**src/rtl/pipe_pkg.sv**
```systemverilog
// Shared definitions for the CPU inter-stage pipeline registers.
// Latency: n/a (types and constants only).
// Backpressure: n/a.
//
// Contents: skid state encoding, default field widths per stage boundary,
// and bit positions of the architectural write enables in the ctrl field.
package pipe_pkg;

  // Occupancy of the 2-entry skid variant.
  typedef enum logic [1:0] {
    ST_EMPTY = 2'd0,
    ST_ONE   = 2'd1,
    ST_TWO   = 2'd2
  } skid_state_e;

  // Default field widths for each stage boundary of the CPU.
  localparam int IF_ID_CTRL_W  = 4;   // predecode hints only
  localparam int IF_ID_DATA_W  = 64;  // instr, npc_pc4
  localparam int ID_EX_CTRL_W  = 16;  // rf_we, bus_we, wd_sel, alu op, rf addrs
  localparam int ID_EX_DATA_W  = 96;  // rf_rd1, rf_rd2, npc_pc4
  localparam int EX_MEM_CTRL_W = 16;  // rf_we, bus_we, wd_sel, ld/st op, rf addr
  localparam int EX_MEM_DATA_W = 96;  // rf_rd2, alu_cal, npc_pc4
  localparam int MEM_WB_CTRL_W = 8;   // rf_we, wd_sel, rf addr
  localparam int MEM_WB_DATA_W = 96;  // bus_rdata, alu_cal, npc_pc4

  // Write enables live at fixed offsets so a zeroed ctrl field is a true bubble.
  localparam int RF_WE_BIT  = 0;
  localparam int BUS_WE_BIT = 1;

endpackage

```
**src/rtl/pipe_sat_counter.sv**
```systemverilog
// Saturating event counter for pipeline performance debug.
// Latency: count reflects an inc one cycle after the edge that samples it.
// Backpressure: none; sticks at all-ones, clr has priority over inc.
//
// Ports: clk, rst_n (async, active low), inc (count this cycle),
//        clr (synchronous clear), cnt (current count, W bits).
module pipe_sat_counter #(
  parameter int W = 16
) (
  input  logic         clk,
  input  logic         rst_n,
  input  logic         inc,
  input  logic         clr,
  output logic [W-1:0] cnt
);

  logic [W-1:0] cnt_q;
  logic [W-1:0] cnt_d;

  always_comb begin
    cnt_d = cnt_q;
    if (clr) begin
      cnt_d = '0;
    end else if (inc && (cnt_q != {W{1'b1}})) begin
      cnt_d = cnt_q + {{(W-1){1'b0}}, 1'b1};
    end
  end

  always_ff @(posedge clk or negedge rst_n) begin
    if (!rst_n) begin
      cnt_q <= '0;
    end else begin
      cnt_q <= cnt_d;
    end
  end

  assign cnt = cnt_q;

endmodule

```
**src/rtl/pipe_stage_reg.sv**
```systemverilog
// Pipeline stage register with valid/ready handshake, flush and debug counters.
// Latency: 1 cycle from accept to out_*; full throughput in both modes.
// Backpressure: SKID=0 in_ready = ~out_valid | out_ready; SKID=1 in_ready
//               decoded from state flops (low only when both entries full).
//
// Ports: clk, rst_n; in_valid/in_ready/in_ctrl/in_data upstream beat;
//        out_valid/out_ready/out_ctrl/out_data downstream beat; flush kills
//        held beats and any beat accepted this cycle; clr_stats clears
//        stall_cnt (cycles stalled by downstream) and flush_cnt (flushes that
//        discarded a valid beat).
module pipe_stage_reg
  import pipe_pkg::*;
#(
  parameter int CTRL_W = 16,
  parameter int DATA_W = 96,
  parameter int SKID   = 0,
  parameter int CNT_W  = 16
) (
  input  logic              clk,
  input  logic              rst_n,
  input  logic              in_valid,
  output logic              in_ready,
  input  logic [CTRL_W-1:0] in_ctrl,
  input  logic [DATA_W-1:0] in_data,
  input  logic              flush,
  output logic              out_valid,
  input  logic              out_ready,
  output logic [CTRL_W-1:0] out_ctrl,
  output logic [DATA_W-1:0] out_data,
  input  logic              clr_stats,
  output logic [CNT_W-1:0]  stall_cnt,
  output logic [CNT_W-1:0]  flush_cnt
);

  logic accept;
  logic pop;
  logic flush_hit;  // flush discarded at least one valid beat

  assign accept = in_valid & in_ready;
  assign pop    = out_valid & out_ready;

  generate
    if (SKID == 0) begin : g_reg
      logic              valid_q, valid_d;
      logic [CTRL_W-1:0] ctrl_q, ctrl_d;
      logic [DATA_W-1:0] data_q, data_d;

      // Combinational path from out_ready keeps streaming at full rate.
      assign in_ready = ~valid_q | out_ready;

      always_comb begin
        valid_d = valid_q;
        ctrl_d  = ctrl_q;
        data_d  = data_q;
        if (flush) begin
          valid_d = 1'b0;
          ctrl_d  = '0;
        end else if (accept) begin
          // Covers accept+pop too: new beat replaces the consumed one.
          valid_d = 1'b1;
          ctrl_d  = in_ctrl;
          data_d  = in_data;
        end else if (pop) begin
          valid_d = 1'b0;
          ctrl_d  = '0;
        end
      end

      always_ff @(posedge clk or negedge rst_n) begin
        if (!rst_n) begin
          valid_q <= 1'b0;
          ctrl_q  <= '0;
          data_q  <= '0;
        end else begin
          valid_q <= valid_d;
          ctrl_q  <= ctrl_d;
          data_q  <= data_d;
        end
      end

      assign out_valid = valid_q;
      assign out_ctrl  = ctrl_q;
      assign out_data  = data_q;
      assign flush_hit = flush & (valid_q | accept);

    end else begin : g_skid
      skid_state_e       state_q, state_d;
      logic [CTRL_W-1:0] main_ctrl_q, main_ctrl_d;
      logic [DATA_W-1:0] main_data_q, main_data_d;
      logic [CTRL_W-1:0] skid_ctrl_q, skid_ctrl_d;
      logic [DATA_W-1:0] skid_data_q, skid_data_d;

      // Decoded purely from state flops: no path from out_ready to in_ready.
      assign in_ready = (state_q != ST_TWO);

      always_comb begin
        state_d     = state_q;
        main_ctrl_d = main_ctrl_q;
        main_data_d = main_data_q;
        skid_ctrl_d = skid_ctrl_q;
        skid_data_d = skid_data_q;
        if (flush) begin
          state_d     = ST_EMPTY;
          main_ctrl_d = '0;
          skid_ctrl_d = '0;
        end else begin
          unique case (state_q)
            ST_EMPTY: begin
              if (accept) begin
                state_d     = ST_ONE;
                main_ctrl_d = in_ctrl;
                main_data_d = in_data;
              end
            end
            ST_ONE: begin
              if (accept && pop) begin
                main_ctrl_d = in_ctrl;
                main_data_d = in_data;
              end else if (accept) begin
                // Downstream stalled: park the beat, in_ready drops next cycle.
                state_d     = ST_TWO;
                skid_ctrl_d = in_ctrl;
                skid_data_d = in_data;
              end else if (pop) begin
                state_d     = ST_EMPTY;
                main_ctrl_d = '0;
              end
            end
            ST_TWO: begin
              // in_ready is low here, so no accept can arrive.
              if (pop) begin
                state_d     = ST_ONE;
                main_ctrl_d = skid_ctrl_q;
                main_data_d = skid_data_q;
                skid_ctrl_d = '0;
              end
            end
            default: begin
              state_d     = ST_EMPTY;
              main_ctrl_d = '0;
              skid_ctrl_d = '0;
            end
          endcase
        end
      end

      always_ff @(posedge clk or negedge rst_n) begin
        if (!rst_n) begin
          state_q     <= ST_EMPTY;
          main_ctrl_q <= '0;
          main_data_q <= '0;
          skid_ctrl_q <= '0;
          skid_data_q <= '0;
        end else begin
          state_q     <= state_d;
          main_ctrl_q <= main_ctrl_d;
          main_data_q <= main_data_d;
          skid_ctrl_q <= skid_ctrl_d;
          skid_data_q <= skid_data_d;
        end
      end

      assign out_valid = (state_q != ST_EMPTY);
      assign out_ctrl  = main_ctrl_q;
      assign out_data  = main_data_q;
      assign flush_hit = flush & (out_valid | (state_q == ST_TWO) | accept);
    end
  endgenerate

  pipe_sat_counter #(.W(CNT_W)) u_stall_cnt (
    .clk   (clk),
    .rst_n (rst_n),
    .inc   (out_valid & ~out_ready),
    .clr   (clr_stats),
    .cnt   (stall_cnt)
  );

  pipe_sat_counter #(.W(CNT_W)) u_flush_cnt (
    .clk   (clk),
    .rst_n (rst_n),
    .inc   (flush_hit),
    .clr   (clr_stats),
    .cnt   (flush_cnt)
  );

endmodule

```
**config.mk**
```make
export PLATFORM = asap7
export DESIGN_NAME = pipe_stage_reg
export DESIGN_NICKNAME = d
export VERILOG_FILES = /design/src/rtl/pipe_pkg.sv /design/src/rtl/pipe_sat_counter.sv /design/src/rtl/pipe_stage_reg.sv
export SDC_FILE = /design/constraint.sdc
export NUM_CORES = 1
export LEC_CHECK = 0
export BUFFER_PORTS_ARGS = -buffer_cell BUFx3_ASAP7_75t_R
export CORE_MARGIN = 2.5
export CORE_UTILIZATION = 53
export CORNER = TC
export DETAILED_ROUTE_END_ITERATION = 12
export HOLD_SLACK_MARGIN = 10.0
export MAX_ROUTING_LAYER = M5
export PLACE_DENSITY = 0.88
export SLEW_MARGIN = 20
export SYNTH_ARGS = -nofsm -noshare
export SYNTH_HDL_FRONTEND = slang
export SYNTH_HIERARCHICAL = 1
export SYNTH_MINIMUM_KEEP_SIZE = 0
export SYNTH_SLANG_ARGS = --single-unit
export TNS_END_PERCENT = 5
```
**constraint.sdc**
```tcl
# times in ps, capacitances in fF
create_clock -name clk -period 340 [get_ports clk]
set_input_delay 68 -clock clk [delete_from_list [all_inputs] [get_ports clk]]
set_output_delay 68 -clock clk [all_outputs]
set_load 2 [all_outputs]
```
**asap7_excerpts/config.mk**
```make
# Excerpt of asap7/config.mk
# The design's config.mk overrides what is set with ?=.
export DONT_USE_CELLS          = *x1p*_ASAP7* *xp*_ASAP7*
export DONT_USE_CELLS          += SDF* ICG*
export MIN_ROUTING_LAYER       ?= M2
export MIN_CLK_ROUTING_LAYER   ?= M4
export MAX_ROUTING_LAYER       ?= M7
```
**asap7_excerpts/tech.lef**
```lef
# Excerpt of asap7/lef/asap7_tech_1x_201209.lef
LAYER M2
  TYPE ROUTING ;
  DIRECTION HORIZONTAL ;
  WIDTH 0.018 ;
  PITCH 0.045 0.036 ;
END M2
LAYER M3
  TYPE ROUTING ;
  DIRECTION VERTICAL ;
  PITCH 0.036 ;
  WIDTH 0.018 ;
END M3
LAYER M4
  TYPE ROUTING ;
  DIRECTION HORIZONTAL ;
  PITCH 0.048 ;
  WIDTH 0.024 ;
END M4
LAYER M5
  TYPE ROUTING ;
  DIRECTION VERTICAL ;
  PITCH 0.048 ;
  WIDTH 0.024 ;
END M5
LAYER M6
  TYPE ROUTING ;
  DIRECTION HORIZONTAL ;
  PITCH 0.064 ;
  WIDTH 0.032 ;
END M6
LAYER M7
  TYPE ROUTING ;
  DIRECTION VERTICAL ;
  PITCH 0.064 ;
  WIDTH 0.032 ;
  TYPE ROUTING ;
  DIRECTION VERTICAL ;
END M7
# Excerpt of asap7/lef/asap7sc7p5t_28_R_1x_220121a.lef
SITE asap7sc7p5t
  CLASS CORE ;
  SIZE 0.054 BY 0.270 ;
END asap7sc7p5t
```
**asap7_excerpts/setRC.tcl**
```tcl
# Excerpt of asap7/setRC.tcl
# Resistance in kohm and capacitance in fF, per um of wire. Final timing uses extracted values instead.
set_layer_rc -layer M2 -resistance 4.62311E-02 -capacitance 1.84542E-01
set_layer_rc -layer M3 -resistance 3.63251E-02 -capacitance 1.53955E-01
set_layer_rc -layer M4 -resistance 2.03083E-02 -capacitance 1.89434E-01
set_layer_rc -layer M5 -resistance 1.93005E-02 -capacitance 1.71593E-01
set_layer_rc -layer M6 -resistance 1.18619E-02 -capacitance 1.76146E-01
set_layer_rc -layer M7 -resistance 1.25311E-02 -capacitance 1.47030E-01
set_wire_rc -signal -resistance 3.23151E-02 -capacitance 1.73323E-01
set_wire_rc -clock -resistance 5.13971E-02 -capacitance 1.44549E-01
```
**asap7_excerpts/cells.lib**
```liberty
/* An excerpt, not the whole library; the values are those that the flow read. It holds, for a
   selection of cell families, the type with the most instances after synthesis (run 1). It also
   covers part of the worst setup path after synthesis (run 1). Delay tables are given for some arcs
   of that path, cut to the rows and columns near its slews and loads. Further tables are examples,
   with their first few index points only. Units and nominal conditions, the same in each file, are
   given once. Other cells, attributes and tables are omitted. */
/* asap7/lib/NLDM/asap7sc7p5t_AO_RVT_TT_nldm_211120.lib.gz */
library (asap7sc7p5t_AO_RVT_TT_nldm_211120) {
  delay_model : table_lookup;
  capacitive_load_unit (1,ff);
  leakage_power_unit : "1pW";
  time_unit : "1ps";
  voltage_unit : "1V";
  nom_temperature : 25;
  nom_voltage : 0.7;
  operating_conditions (PVT_0P7V_25C) {
    process : 1;
    temperature : 25;
    voltage : 0.7;
  }
  lu_table_template (delay_template_7x7_x1) {
    variable_1 : input_net_transition;
    variable_2 : total_output_net_capacitance;
  }
  cell (AO21x2_ASAP7_75t_R) {
    area : 0.10206;
    leakage_power () {
      value : 173.034;
    }
    pin (Y) {
      direction : output;
      function : "(A1 * A2) + (B)";
    }
    pin (A1) {
      direction : input;
      capacitance : 0.556339;
      rise_capacitance : 0.556339;
      fall_capacitance : 0.548766;
    }
    pin (A2) {
      direction : input;
      capacitance : 0.5718;
      rise_capacitance : 0.5718;
      fall_capacitance : 0.571398;
    }
    pin (B) {
      direction : input;
      capacitance : 0.572446;
      rise_capacitance : 0.565206;
      fall_capacitance : 0.572446;
    }
  }
  cell (AOI211x1_ASAP7_75t_R) {
    area : 0.17496;
    pin (Y) {
      direction : output;
      function : "(!A1 * !B * !C) + (!A2 * !B * !C)";
      timing () {
        related_pin : "A2";
        timing_sense : negative_unate;
        timing_type : combinational;
        cell_rise (delay_template_7x7_x1) {
          index_1 ("5, 10, 20");
          index_2 ("0.72, 1.44, 2.88");
          values ( \
            "13.2677, 17.5297, 25.923", \
            "14.4455, 18.7541, 27.1934", \
            "16.4811, 20.8567, 29.3555" \
          );
        }
      }
    }
    pin (A1) {
      direction : input;
      capacitance : 0.821352;
      rise_capacitance : 0.813361;
      fall_capacitance : 0.821352;
    }
    pin (A2) {
      direction : input;
      capacitance : 0.905058;
      rise_capacitance : 0.889274;
      fall_capacitance : 0.905058;
    }
    pin (B) {
      direction : input;
      capacitance : 0.880672;
      rise_capacitance : 0.866963;
      fall_capacitance : 0.880672;
    }
    pin (C) {
      direction : input;
      capacitance : 0.96419;
      rise_capacitance : 0.96419;
      fall_capacitance : 0.96351;
    }
  }
}
/* asap7/lib/NLDM/asap7sc7p5t_INVBUF_RVT_TT_nldm_220122.lib.gz */
library (asap7sc7p5t_INVBUF_RVT_TT_nldm_211120) {
  lu_table_template (delay_template_7x7_x1) {
    variable_1 : input_net_transition;
    variable_2 : total_output_net_capacitance;
  }
  cell (BUFx6f_ASAP7_75t_R) {
    area : 0.1458;
    pin (Y) {
      direction : output;
      function : "A";
      timing () {
        related_pin : "A";
        timing_sense : positive_unate;
        timing_type : combinational;
        cell_fall (delay_template_7x7_x1) {
          index_1 ("20, 40");
          index_2 ("2.88, 5.76, 11.52");
          values ( \
            "21.2604, 23.4789, 27.2467", \
            "27.2737, 29.6023, 33.501" \
          );
        }
      }
    }
    pin (A) {
      direction : input;
      capacitance : 1.20287;
      rise_capacitance : 1.20169;
      fall_capacitance : 1.20287;
    }
  }
  cell (INVx1_ASAP7_75t_R) {
    area : 0.04374;
    leakage_power () {
      value : 51.1588;
    }
    pin (Y) {
      direction : output;
      function : "!A";
      timing () {
        related_pin : "A";
        timing_sense : negative_unate;
        timing_type : combinational;
        cell_fall (delay_template_7x7_x1) {
          index_1 ("5, 10, 20");
          index_2 ("2.88, 5.76");
          values ( \
            "13.0781, 22.4237", \
            "14.8368, 24.1492", \
            "18.4017, 27.697" \
          );
        }
      }
    }
    pin (A) {
      direction : input;
      capacitance : 0.619928;
      rise_capacitance : 0.619928;
      fall_capacitance : 0.619647;
    }
  }
}
/* asap7/lib/NLDM/asap7sc7p5t_OA_RVT_TT_nldm_211120.lib.gz */
library (asap7sc7p5t_OA_RVT_TT_nldm_211120) {
  lu_table_template (delay_template_7x7_x1) {
    variable_1 : input_net_transition;
    variable_2 : total_output_net_capacitance;
  }
  cell (OA21x2_ASAP7_75t_R) {
    area : 0.10206;
    pin (Y) {
      direction : output;
      function : "(A1 * B) + (A2 * B)";
      timing () {
        related_pin : "A1";
        timing_sense : positive_unate;
        timing_type : combinational;
        cell_rise (delay_template_7x7_x1) {
          index_1 ("20, 40");
          index_2 ("1.44, 2.88");
          values ( \
            "25.8528, 29.4723", \
            "31.4207, 35.1185" \
          );
        }
      }
    }
    pin (A1) {
      direction : input;
      capacitance : 0.554684;
      rise_capacitance : 0.547145;
      fall_capacitance : 0.554684;
    }
    pin (A2) {
      direction : input;
      capacitance : 0.584891;
      rise_capacitance : 0.583924;
      fall_capacitance : 0.584891;
    }
    pin (B) {
      direction : input;
      capacitance : 0.572654;
      rise_capacitance : 0.572654;
      fall_capacitance : 0.565111;
    }
  }
}
/* asap7/lib/NLDM/asap7sc7p5t_SEQ_RVT_TT_nldm_220123.lib */
library (asap7sc7p5t_SEQ_RVT_TT_nldm_220123) {
  lu_table_template (delay_template_7x7) {
    variable_1 : input_net_transition;
    variable_2 : total_output_net_capacitance;
  }
  power_lut_template (passive_power_template_7x1) {
    variable_1 : input_transition_time;
  }
  cell (DFFASRHQNx1_ASAP7_75t_R) {
    area : 0.37908;
    leakage_power () {
      value : 288.555;
    }
    pin (QN) {
      direction : output;
      function : "IQN";
      timing () {
        related_pin : "CLK";
        timing_sense : non_unate;
        timing_type : rising_edge;
        cell_fall (delay_template_7x7) {
          index_1 ("5, 10");
          index_2 ("0.72, 1.44, 2.88");
          values ( \
            "52.3163, 58.133, 67.2161", \
            "54.0278, 59.8579, 68.9454" \
          );
        }
      }
    }
    pin (CLK) {
      direction : input;
      capacitance : 0.462899;
      rise_capacitance : 0.462899;
      fall_capacitance : 0.461096;
      internal_power () {
        when : "(!D * !RESETN * !SETN * !QN)";
        rise_power (passive_power_template_7x1) {
          index_1 ("5, 10");
          values ( \
            "0.267014, 0.264108" \
          );
        }
      }
    }
    pin (D) {
      direction : input;
      capacitance : 0.561679;
      rise_capacitance : 0.561679;
      fall_capacitance : 0.558755;
    }
    pin (RESETN) {
      direction : input;
      capacitance : 0.73979;
      rise_capacitance : 0.73979;
      fall_capacitance : 0.737324;
    }
    pin (SETN) {
      direction : input;
      capacitance : 1.07945;
      rise_capacitance : 1.07724;
      fall_capacitance : 1.07945;
    }
    ff (IQN,IQNN) {
      clear : "!SETN";
      clocked_on : "CLK";
      next_state : "!D";
      preset : "!RESETN";
    }
  }
}
/* asap7/lib/NLDM/asap7sc7p5t_SIMPLE_RVT_TT_nldm_211120.lib.gz */
library (asap7sc7p5t_SIMPLE_RVT_TT_nldm_211120) {
  lu_table_template (delay_template_7x7_x1) {
    variable_1 : input_net_transition;
    variable_2 : total_output_net_capacitance;
  }
  cell (NAND2x1_ASAP7_75t_R) {
    area : 0.08748;
    leakage_power () {
      value : 91.2355;
    }
    pin (Y) {
      direction : output;
      function : "(!A) + (!B)";
    }
    pin (A) {
      direction : input;
      capacitance : 0.990183;
      rise_capacitance : 0.990183;
      fall_capacitance : 0.953971;
    }
    pin (B) {
      direction : input;
      capacitance : 0.990331;
      rise_capacitance : 0.988843;
      fall_capacitance : 0.990331;
    }
  }
  cell (NOR2x2_ASAP7_75t_R) {
    area : 0.1458;
    leakage_power () {
      value : 164.126;
    }
    pin (Y) {
      direction : output;
      function : "(!A * !B)";
    }
    pin (A) {
      direction : input;
      capacitance : 1.93079;
      rise_capacitance : 1.86264;
      fall_capacitance : 1.93079;
    }
    pin (B) {
      direction : input;
      capacitance : 2.05083;
      rise_capacitance : 2.05083;
      fall_capacitance : 2.04352;
    }
  }
  cell (OR3x1_ASAP7_75t_R) {
    area : 0.08748;
    pin (Y) {
      direction : output;
      function : "(A) + (B) + (C)";
      timing () {
        related_pin : "C";
        timing_sense : positive_unate;
        timing_type : combinational;
        cell_fall (delay_template_7x7_x1) {
          index_1 ("10, 20, 40, 80");
          index_2 ("1.44, 2.88");
          values ( \
            "32.6708, 38.621", \
            "34.7543, 40.6799", \
            "38.4776, 44.4442", \
            "43.9123, 50.0861" \
          );
        }
      }
    }
    pin (A) {
      direction : input;
      capacitance : 0.591509;
      rise_capacitance : 0.591509;
      fall_capacitance : 0.589412;
    }
    pin (B) {
      direction : input;
      capacitance : 0.553062;
      rise_capacitance : 0.541743;
      fall_capacitance : 0.553062;
    }
    pin (C) {
      direction : input;
      capacitance : 0.553348;
      rise_capacitance : 0.540973;
      fall_capacitance : 0.553348;
    }
  }
  cell (OR3x2_ASAP7_75t_R) {
    area : 0.10206;
    pin (Y) {
      direction : output;
      function : "(A) + (B) + (C)";
      timing () {
        related_pin : "A";
        timing_sense : positive_unate;
        timing_type : combinational;
        cell_fall (delay_template_7x7_x1) {
          index_1 ("10, 20, 40, 80");
          index_2 ("2.88, 5.76, 11.52");
          values ( \
            "37.9103, 44.5326, 55.5677", \
            "40.5017, 47.1283, 58.1856", \
            "46.6006, 53.2146, 64.2504", \
            "56.7362, 63.5344, 74.794" \
          );
        }
      }
    }
    pin (A) {
      direction : input;
      capacitance : 0.59146;
      rise_capacitance : 0.59146;
      fall_capacitance : 0.590717;
    }
    pin (B) {
      direction : input;
      capacitance : 0.551112;
      rise_capacitance : 0.539741;
      fall_capacitance : 0.551112;
    }
    pin (C) {
      direction : input;
      capacitance : 0.58047;
      rise_capacitance : 0.568895;
      fall_capacitance : 0.58047;
    }
  }
}
```
# Word level (Yosys, flattened, before mapping)
# Index checks and enable logic that the tools add are counted.
# Widths: inputs -> output; s select.
# classes
mul	0
n_mux	10
shift	0
div	0
n_addsub	2
order_cmp	0
bitwise_logic	9
n_reduce_logical	6
eq_ne	2
# ops
operator	n
$mux 16	7
$add 16x1->16 const B	2
$ne 16x16->1 const B	2
$and 1x1->1	4
$reduce_bool 2->1	2
$mux 1	3
$not 1->1	3
$reduce_bool 3->1	1
$logic_and 1x1->1	2
$or 1x1->1	2
$reduce_and 2->1	1
# word_totals
register_bits	145
word_cells	34
in_bits	118
latch_bits	0
n_memories	0
ram_bits	0
romBits	0

# Longest topological paths before layout
# Gate-level depths: netlist (run 1).
# logic_depth
ltp_word	8
ltp_mapped	8

# By module
# The synthesis (run 1) kept the hierarchy.
# modules_own_cells
mod	cells_per_inst	area_each_um2	instances
pipe_stage_reg	508	81.371	1
pipe_sat_counter	93	12.641	2

# Worst setup path after synthesis (run 1)
# OpenSTA, ideal clock, no wires.
# synth_timing
kind	reg-to-reg
start	register g_reg.valid_q (netlist: out_valid)
end	register u_flush_cnt.cnt_q[10] (netlist: u_flush_cnt/cnt[10])
path_slack_ps	48.3
n_path_buf	1
stages_incl_launch_ff	9
setup_time_ps	28.6
t_arrival_ps	263.1
cell_sequence	DFFASRHQNx1 > BUFx6f > INVx1 > OA21x2 > INVx1 > OR3x2 > OR3x1 > OR2x2 > AOI211x1
# synth_between
elab_chain_cells	7
# synth_rtl
item	line	text
from (decl)	pipe_stage_reg.sv:44	logic valid_q, valid_d;
from (signal assigned)	pipe_stage_reg.sv:75	valid_q <= valid_d;
$not 1->1	pipe_stage_reg.sv:49	assign in_ready = ~valid_q | out_ready;
$or 1x1->1	pipe_stage_reg.sv:49	
$and 1x1->1	pipe_stage_reg.sv:39	assign accept = in_valid & in_ready;
$or 1x1->1 *	pipe_stage_reg.sv:84	assign flush_hit = flush & (valid_q | accept);
$and 1x1->1 *	pipe_stage_reg.sv:84	
via flush_hit	pipe_stage_reg.sv:37	logic flush_hit;
$logic_and 1x1->1 *	pipe_sat_counter.sv:24	end else if (inc && (cnt_q != {W{1'b1}})) begin
$reduce_bool 2->1 (no source line) *	n/a	
to (signal assigned)	pipe_sat_counter.sv:33	cnt_q <= cnt_d;
to (decl)	pipe_sat_counter.sv:17	logic [W-1:0] cnt_q;
# Mark *: on every way through the listed nets, which the timed path passes. The rest lies on a longest branch.
# A chain may end at the register's enable or synchronous reset.

# Final worst setup path (run 1)
# layout_timing
start	register g_reg.valid_q (netlist: out_valid)
end	register g_reg.data_q[61] (netlist: out_data[61])
# layout_between
elab_chain_cells	4
# layout_rtl
item	line	text
$not 1->1	pipe_stage_reg.sv:49	
$or 1x1->1	pipe_stage_reg.sv:49	
$and 1x1->1	pipe_stage_reg.sv:39	
$reduce_and 2->1 (no source line)	n/a	
to (signal assigned)	pipe_stage_reg.sv:77	data_q <= data_d;
to (decl)	pipe_stage_reg.sv:46	logic [DATA_W-1:0] data_q, data_d;
# No other way between the ends.

# Cells and area after synthesis (run 1), for the excerpt's cell types
# synth_cells_by_type
lib_cell	n	area_um2
INVx1	151	6.605
DFFASRHQNx1	145	54.967
NOR2x2	91	13.268
AO21x2	90	9.185
NAND2x1	25	2.187
OA21x2	17	1.735
OR3x1	14	1.225
BUFx6f	3	0.437
AOI211x1	2	0.350
OR3x2	2	0.204
other types (20)	154	16.490
total	694	106.653

# Slew, load and delay along the worst setup path after synthesis (run 1)
# OpenSTA, ideal clock, no wires.
# synth_path_start
kind	reg-to-reg
launch_clk_at_ps	0.0
# synth_path_arcs
lib_cell	pins	edges	input_slew_ps	fanout	load_fF	arc_delay_ps	t_out_ps
DFFASRHQNx1	CLK to QN	rise to fall	0.0	1	1.20	54.5	54.5
BUFx6f	A to Y	fall to fall	25.6	8	5.80	25.2	79.7
INVx1	A to Y	fall to rise	11.7	3	3.09	18.8	98.5
OA21x2	A1 to Y	rise to rise	29.7	1	0.62	26.5	125.0
INVx1	A to Y	rise to fall	9.2	6	3.38	16.2	141.2
OR3x2	A to Y	fall to fall	24.5	6	3.30	42.8	184.0
OR3x1	C to Y	fall to fall	21.1	3	2.05	37.5	221.5
OR2x2	B to Y	fall to fall	21.3	2	1.44	27.7	249.2
AOI211x1	A2 to Y	fall to rise	11.9	1	0.56	13.9	263.1
# synth_capture
t_arrival_ps	263.1
required_ps	311.4
path_slack_ps	48.3

==> reports/qor.txt, run 1 <==
Status -> finished, final reports clean
Die area -> 368.1 um2
Multi-input gate area -> 40.43 um2
Worst setup EP type -> flip-flop
Cell area after synthesis -> 106.7 um2
Skew final -> 7.087 ps
Vias -> 8324
Die height -> 19.19 um
Final WL -> 3075 um
Num CTS Buffers -> 17
Post-placement cell area -> 136.4 um2
M3 WL -> 1434 um
HP Class -> in2reg
Net count, final -> 1322
Worst path cell trace -> BUFx3 -> OA21x2 -> AND2x4 -> BUFx10 -> AO21x2
Worst setup endpoint -> out_data[61]
Post-synth top area cell -> DFFASRHQNx1
Worst path depth -> 5
Pleak -> 112.0 nW
Worst-Skew Late Latency -> 85 ps
Worst Setup SP -> out_valid
Dpl cells -> 1188
Max Cap Violations -> 0
Initial Utilization -> 54.95%
M4 routed WL -> 538 um
Reg2Reg Setup Slack -> 34 ps
Fraction of the cycle the final worst path needs -> 89.86%
Total track usage -> 12.93%
Core Region -> 194.1 um2
Critical path buffers and inverters -> 2
Drt pass-1 iters -> 4
Post-CTS setup buffer count -> 0
Share of layout cells above drive strength 1 -> 53.13%
Reg2reg end -> out_data[61]
DRC errors left -> 0
Vias in the first global route -> 7807
Final setup TNS -> 0 ps
Synth cell types -> 30
Gate Count Post-Synth -> 694
DP HPWL -> 2221 um
Post-layout min period -> 305.5 ps
Ys flop type -> DFFASRHQNx1
M2 wire length -> 917 um
Total grt overflow -> 0
CTS resizes -> 0
Critical path peak fanout -> 43
Final max-slew violation count -> 0
GPL Wtd Cong -> 0.5874
Worst R2R Path Depth -> 5
Unrepaired setup endpoints after global routing -> no
Chip width -> 19.19 um
Critical path class -> reg2reg
Clock buffer depth -> 2
Sequential fraction of the synthesis area -> 51.54%
# diodes -> 0
Ys Warns -> 34
Non-filler cells, final -> 1318
H-tree depth -> 4
CP Launch Type -> flip-flop
Ports -> 264
Fmax -> 3273 MHz
DRC marker count from the first detailed-route iteration -> 199
Rel. slew slack -> 55.89%
Pin count of the biggest net entering global routing -> 54
Root Driver -> BUFx4
CTS tree -> built
Total power draw -> 1.384 mW
Crit-path leading delay family -> buffers and inverters
Worst Path Arrival -> 370 ps
FILL cells -> 753
Clock sinks -> 145
Synth top area share -> 51.54%
Row count -> 51
Setup Viol. Count Final -> 0
Final Cell Area -> 148.7 um2
Final-report hold violation count -> 0
Vias/cell -> 6.316
Port bufs -> 263
Critical Path Max Stage Delay -> 71 ps
Syn Area/Cell -> 0.1537 um2
# hold bufs at CTS -> 98
Register Area -> 54.97 um2
Area growth syn-to-layout -> 39.41%
Measured slew at the worst slew-check pin -> 141.1 ps
Maximum vdd drop -> 3630 uV
Worst endpoint required time -> 404 ps
Post-synth ARST share -> 100.0%
Clock transition at the registers of the reported paths -> 16 ps
Reg2reg start -> out_valid
Final ANT Viol Nets -> 0
Power per standard cell area -> 9311 nW/um2
Wirelength per Cell -> 2.333 um
Hold depth -> 3
Number of synthesized register bits -> 145
Crit path max-delay cell type -> DFFASRHQNx1
Synth area leaders -> DFFASRHQNx1 (52%), NOR2x2 (12%), AO21x2 (8.6%)
First-pass GRT wire length -> 4575 um
==> metal layers <==
layer,vias up,part of all wire [%],global-route usage [%]
M5,0,6.0,3.414
M1,3012,-,-
M6,0,0,-
M7,-,0,-
M3,782,47,19.62
M2,4383,30,19.80
M4,147,17,5.933
==> worst register-to-register path: stages, from the launching register on <==
cell         delay (ps)
DFFASRHQNx1          71
BUFx3                30
OA21x2               26
AND2x4               35
BUFx10               54
AO21x2               70
==> registers in the layout (all words and copies together) (netlist names) <==
name / flops
out_valid: 1
out_ctrl: 16
u_stall_cnt/cnt: 16
out_data: 96
u_flush_cnt/cnt: 16
==> placed cells by master, fill, tap and decap left out, types with 17 or more instances in the layout <==
| cell | instances |
|---|---|
| INVx1 | 151 |
| AO21x1 | 21 |
| OA21x2 | 17 |
| AO21x2 | 90 |
| NOR2x1 | 23 |
| BUFx2 | 100 |
| BUFx10 | 20 |
| NAND2x1 | 25 |
| DFFASRHQNx1 | 145 |
| NOR2x2 | 91 |
| TIEHIx1 | 145 |
| AND2x2 | 17 |
| BUFx3 | 272 |
==> power by group <==
part / internal [mW] / leakage [nW] / switching (mW)
combinational: 0.217 / 81.2 / 0.183
clock: 0.269 / 7.33 / 0.210
sequential: 0.441 / 23.5 / 0.0627
==> cells by family after synthesis <==
| logic type | after synthesis | synth area share [%] |
|---|---|---|
| AOI/OAI and AO/OA | 149 | 14.64 |
| other | 3 | 0.1230 |
| and+or+nand+nor | 211 | 22.64 |
| xor gates and xnor gates | 4 | 0.6288 |
| buffers and inverters | 182 | 10.43 |
| DFF | 145 | 51.54 |
==> per-stage QoR <==
stage               utilization [%]  setup slack, ps  hold slack [ps]
finish                        76.61            34.46            14.45
global route                  76.61            38.15            11.14
CTS                           76.58            48.85            10.79
detailed placement            70.27            45.56            62.73
global placement              70.27            47.56            62.97
floorplan                         -            48.29            46.84
==> cells in the mapped netlist, types with 5 or more instances <==
master / count
AND2x2: 17
NOR2x1: 23
OA21x2: 17
BUFx12f: 10
DFFASRHQNx1: 145
OR4x1: 14
BUFx3: 10
NOR2x2: 91
AO21x1: 21
INVx1: 151
AO21x2: 90
AO222x2: 5
NAND2x1: 25
BUFx2: 7
AND3x1: 16
OAI21x1: 8
OR3x1: 14
==> worst min-delay path by stage <==
stage                              startpoint                  end  slack, ps
after floorplan                         rst_n          out_ctrl[0]         47
after global placement    u_flush_cnt/cnt[15]  u_flush_cnt/cnt[15]         63
after detailed placement  u_stall_cnt/cnt[15]  u_stall_cnt/cnt[15]         63
after CTS                           clr_stats  u_flush_cnt/cnt[15]         11
after global routing                clr_stats  u_flush_cnt/cnt[15]         11
final                               clr_stats  u_flush_cnt/cnt[15]         14
==> area by class of cell <==
| class | count | share of cell area [%] |
|---|---|---|
| inverters | 152 | 4.491 |
| tie cells | 145 | 4.266 |
| well taps | 102 | 2.000 |
| clock inverters | 9 | 0.5884 |
| repair buffers | 379 | 21.65 |
| multi-input cells | 364 | 27.19 |
| flip-flops and latches | 145 | 36.97 |
| clock buffers | 22 | 2.844 |
No activity file was read; power rests on OpenSTA's default activity.
==> run 2: changes to the inputs <==
--- a/config.mk
+++ b/config.mk
@@ -7,12 +7,12 @@
 export LEC_CHECK = 0
 export BUFFER_PORTS_ARGS = -buffer_cell BUFx3_ASAP7_75t_R
 export CORE_MARGIN = 2.5
-export CORE_UTILIZATION = 53
+export CORE_UTILIZATION = 35
 export CORNER = TC
 export DETAILED_ROUTE_END_ITERATION = 12
 export HOLD_SLACK_MARGIN = 10.0
 export MAX_ROUTING_LAYER = M5
-export PLACE_DENSITY = 0.88
+export PLACE_DENSITY = 0.64
 export SLEW_MARGIN = 20
 export SYNTH_ARGS = -nofsm -noshare
 export SYNTH_HDL_FRONTEND = slang
==> constraint.sdc (replaced) <==
# times in ps, capacitances in fF
create_clock -name clk -period 340 [get_ports clk]
set_input_delay 68 -clock clk [delete_from_list [all_inputs] [get_ports clk]]
set_output_delay 68 -clock clk [all_outputs]
set_load 5 [all_outputs]
==> run 2 against run 1 <==
Effect of this change: clock skew grew 0.33 ps; critical path depth increased by 2; setup slack improved by 4.6 ps; register-to-register slack better by 5 ps; non-clock buffer count stayed put; combinational power is 15% higher; power grew 3.7%; utilization fell by 26 points; wire length fell by 7.9%; global-route usage is 4.2 points lower; largest cell class unchanged.
==> reports/qor.txt, run 2 (synthesized netlist as in run 1, its figures left out) <==
Status -> finished, final reports clean
GR Util M4 -> 4.202%
Commonest non-fill, non-tap cell in the layout -> BUFx3
Final-report hold violation count -> 0
Critical path peak fanout -> 6
Drt pass-1 iters -> 3
Clock buffer depth -> 2
Most frequent cells in the layout -> BUFx3 (270), INVx1 (151), DFFASRHQNx1 (145), TIEHIx1 (145), BUFx2 (104)
Dpl cells -> 1209
Worst Path Arrival -> 365 ps
Setup Viol. Count Final -> 0
Hold depth -> 4
M3 Use GR -> 12.12%
Pin count of the biggest net entering global routing -> 62
HP Class -> in2reg
Maximum vdd drop -> 4303 uV
DRC marker count from the first detailed-route iteration -> 150
Clock transition at the registers of the reported paths -> 19 ps
Pleak -> 112.0 nW
Ports -> 264
Worst R2R Path Depth -> 7
Net count, final -> 1322
Unrepaired setup endpoints after global routing -> no
Hold Worst Slack -> 15.51 ps
Final setup TNS -> 0 ps
Row count -> 63
Post-CTS setup buffer count -> 0
Chip width -> 22.46 um
DRC errors left -> 0
Fmax -> 3323 MHz
Core Region -> 295.8 um2
GPL Wtd Cong -> 0.5887
Final WL -> 2832 um
Total track usage -> 8.763%
Vias -> 7786
Fraction of the cycle the final worst path needs -> 88.51%
Power per standard cell area -> 9594 nW/um2
Total grt overflow -> 0
Post-layout min period -> 300.9 ps
Critical path class -> reg2reg
CTS tree -> built
Wirelength per Cell -> 2.109 um
CP Launch Type -> flip-flop
H-tree depth -> 4
DP HPWL -> 2229 um
Max Cap Violations -> 0
Skew final -> 7.415 ps
Clock sinks -> 145
Num CTS Buffers -> 17
# diodes -> 0
Register Area -> 54.97 um2
Total power draw -> 1.436 mW
Initial Utilization -> 36.06%
Vias/cell -> 5.797
Share of layout cells above drive strength 1 -> 53.16%
Worst endpoint required time -> 404 ps
Largest register FFs -> 96
Root Driver -> BUFx4
M2 Use GR -> 14.50%
Pre-CTS WS -> 38.98 ps
Vias in the first global route -> 7352
Worst Setup Slack, final -> 39.08 ps
Final max-slew violation count -> 0
Measured slew at the worst slew-check pin -> 128.0 ps
Most used routing layer -> M2
Die height -> 22.46 um
Port bufs -> 263
Worst-Skew Late Latency -> 86 ps
Worst setup EP type -> flip-flop
Die area -> 504.3 um2
Non-filler cells, final -> 1343
Area growth syn-to-layout -> 40.30%
FILL cells -> 1461
Final ANT Viol Nets -> 0
Multi-input gate area -> 40.43 um2
Rel. slew slack -> 60.00%
First-pass GRT wire length -> 4294 um
-- run 2: cell count changes in the layout (fill, tap and decap cells not counted), moves of 2 or more --
cell   before  now
BUFx3     272  270
INVx6       3    1
INVx3       2    5
BUFx2     100  104
-- run 2: worst max-delay path, stage by stage (launching register included) --
cell and delay [ps]:
DFFASRHQNx1 76, INVx1 25, OA21x2 28, INVx1 19, OR3x2 46, OR4x1 45, NAND2x1 13, AND3x1 26
-- run 2: layout make-up --
type / instances / area share (%)
Multi-Input combinational cell: 364 / 27.02
Timing Repair Buffer: 379 / 21.60
Tie cell: 145 / 4.239
Inverter: 152 / 4.463
Clock buffer: 22 / 2.757
Clock inverter: 10 / 0.7308
Sequential cell: 145 / 36.73
Tap cell: 126 / 2.455
-- run 2: final timing paths --
check	slack, ps	start	endpoint
setup / recovery	39	out_valid	u_flush_cnt/cnt[13]
hold / removal	16	in_ctrl[14]	out_ctrl[14]
setup reg to reg	39	out_valid	u_flush_cnt/cnt[13]
hold reg to reg	61	u_flush_cnt/cnt[15]	u_flush_cnt/cnt[15]
max in group asynchronous	246	rst_n	out_data[0]
min in group asynchronous	16	rst_n	out_data[2]
-- run 2: repair_timing --
item,in CTS,in global routing
gates resized for setup,0,0
endpoints found under the hold margin,122,2
hold buffers,101,1
-- run 2: layer usage --
metal,up-vias,routed length [um]
M5,0,157
M6,0,0
M2,4147,1060
M4,135,385
M7,-,0
M1,3014,-
M3,490,1229
-- run 2: power breakdown --
| group | total [mW] | switching, mW | leakage, nW | internal, mW |
|---|---|---|---|---|
| Combinational | 0.463 | 0.243 | 81.4 | 0.220 |
| Sequential | 0.500 | 0.0589 | 23.5 | 0.441 |
| Clock | 0.473 | 0.211 | 7.13 | 0.262 |
| Total | 1.44 | 0.512 | 112 | 0.924 |
-- run 2: per-stage QoR --
| stage | util (%) | cell area, um2 |
|---|---|---|
| 6_report | 50.59 | 149.6 |
| 5_1_grt | 50.59 | 149.6 |
| 4_1_cts | 50.57 | 149.6 |
| 3_5_place_dp | 46.31 | 137.0 |
| 3_3_place_gp | 46.31 | 137.0 |
| 2_1_floorplan | - | 112.9 |
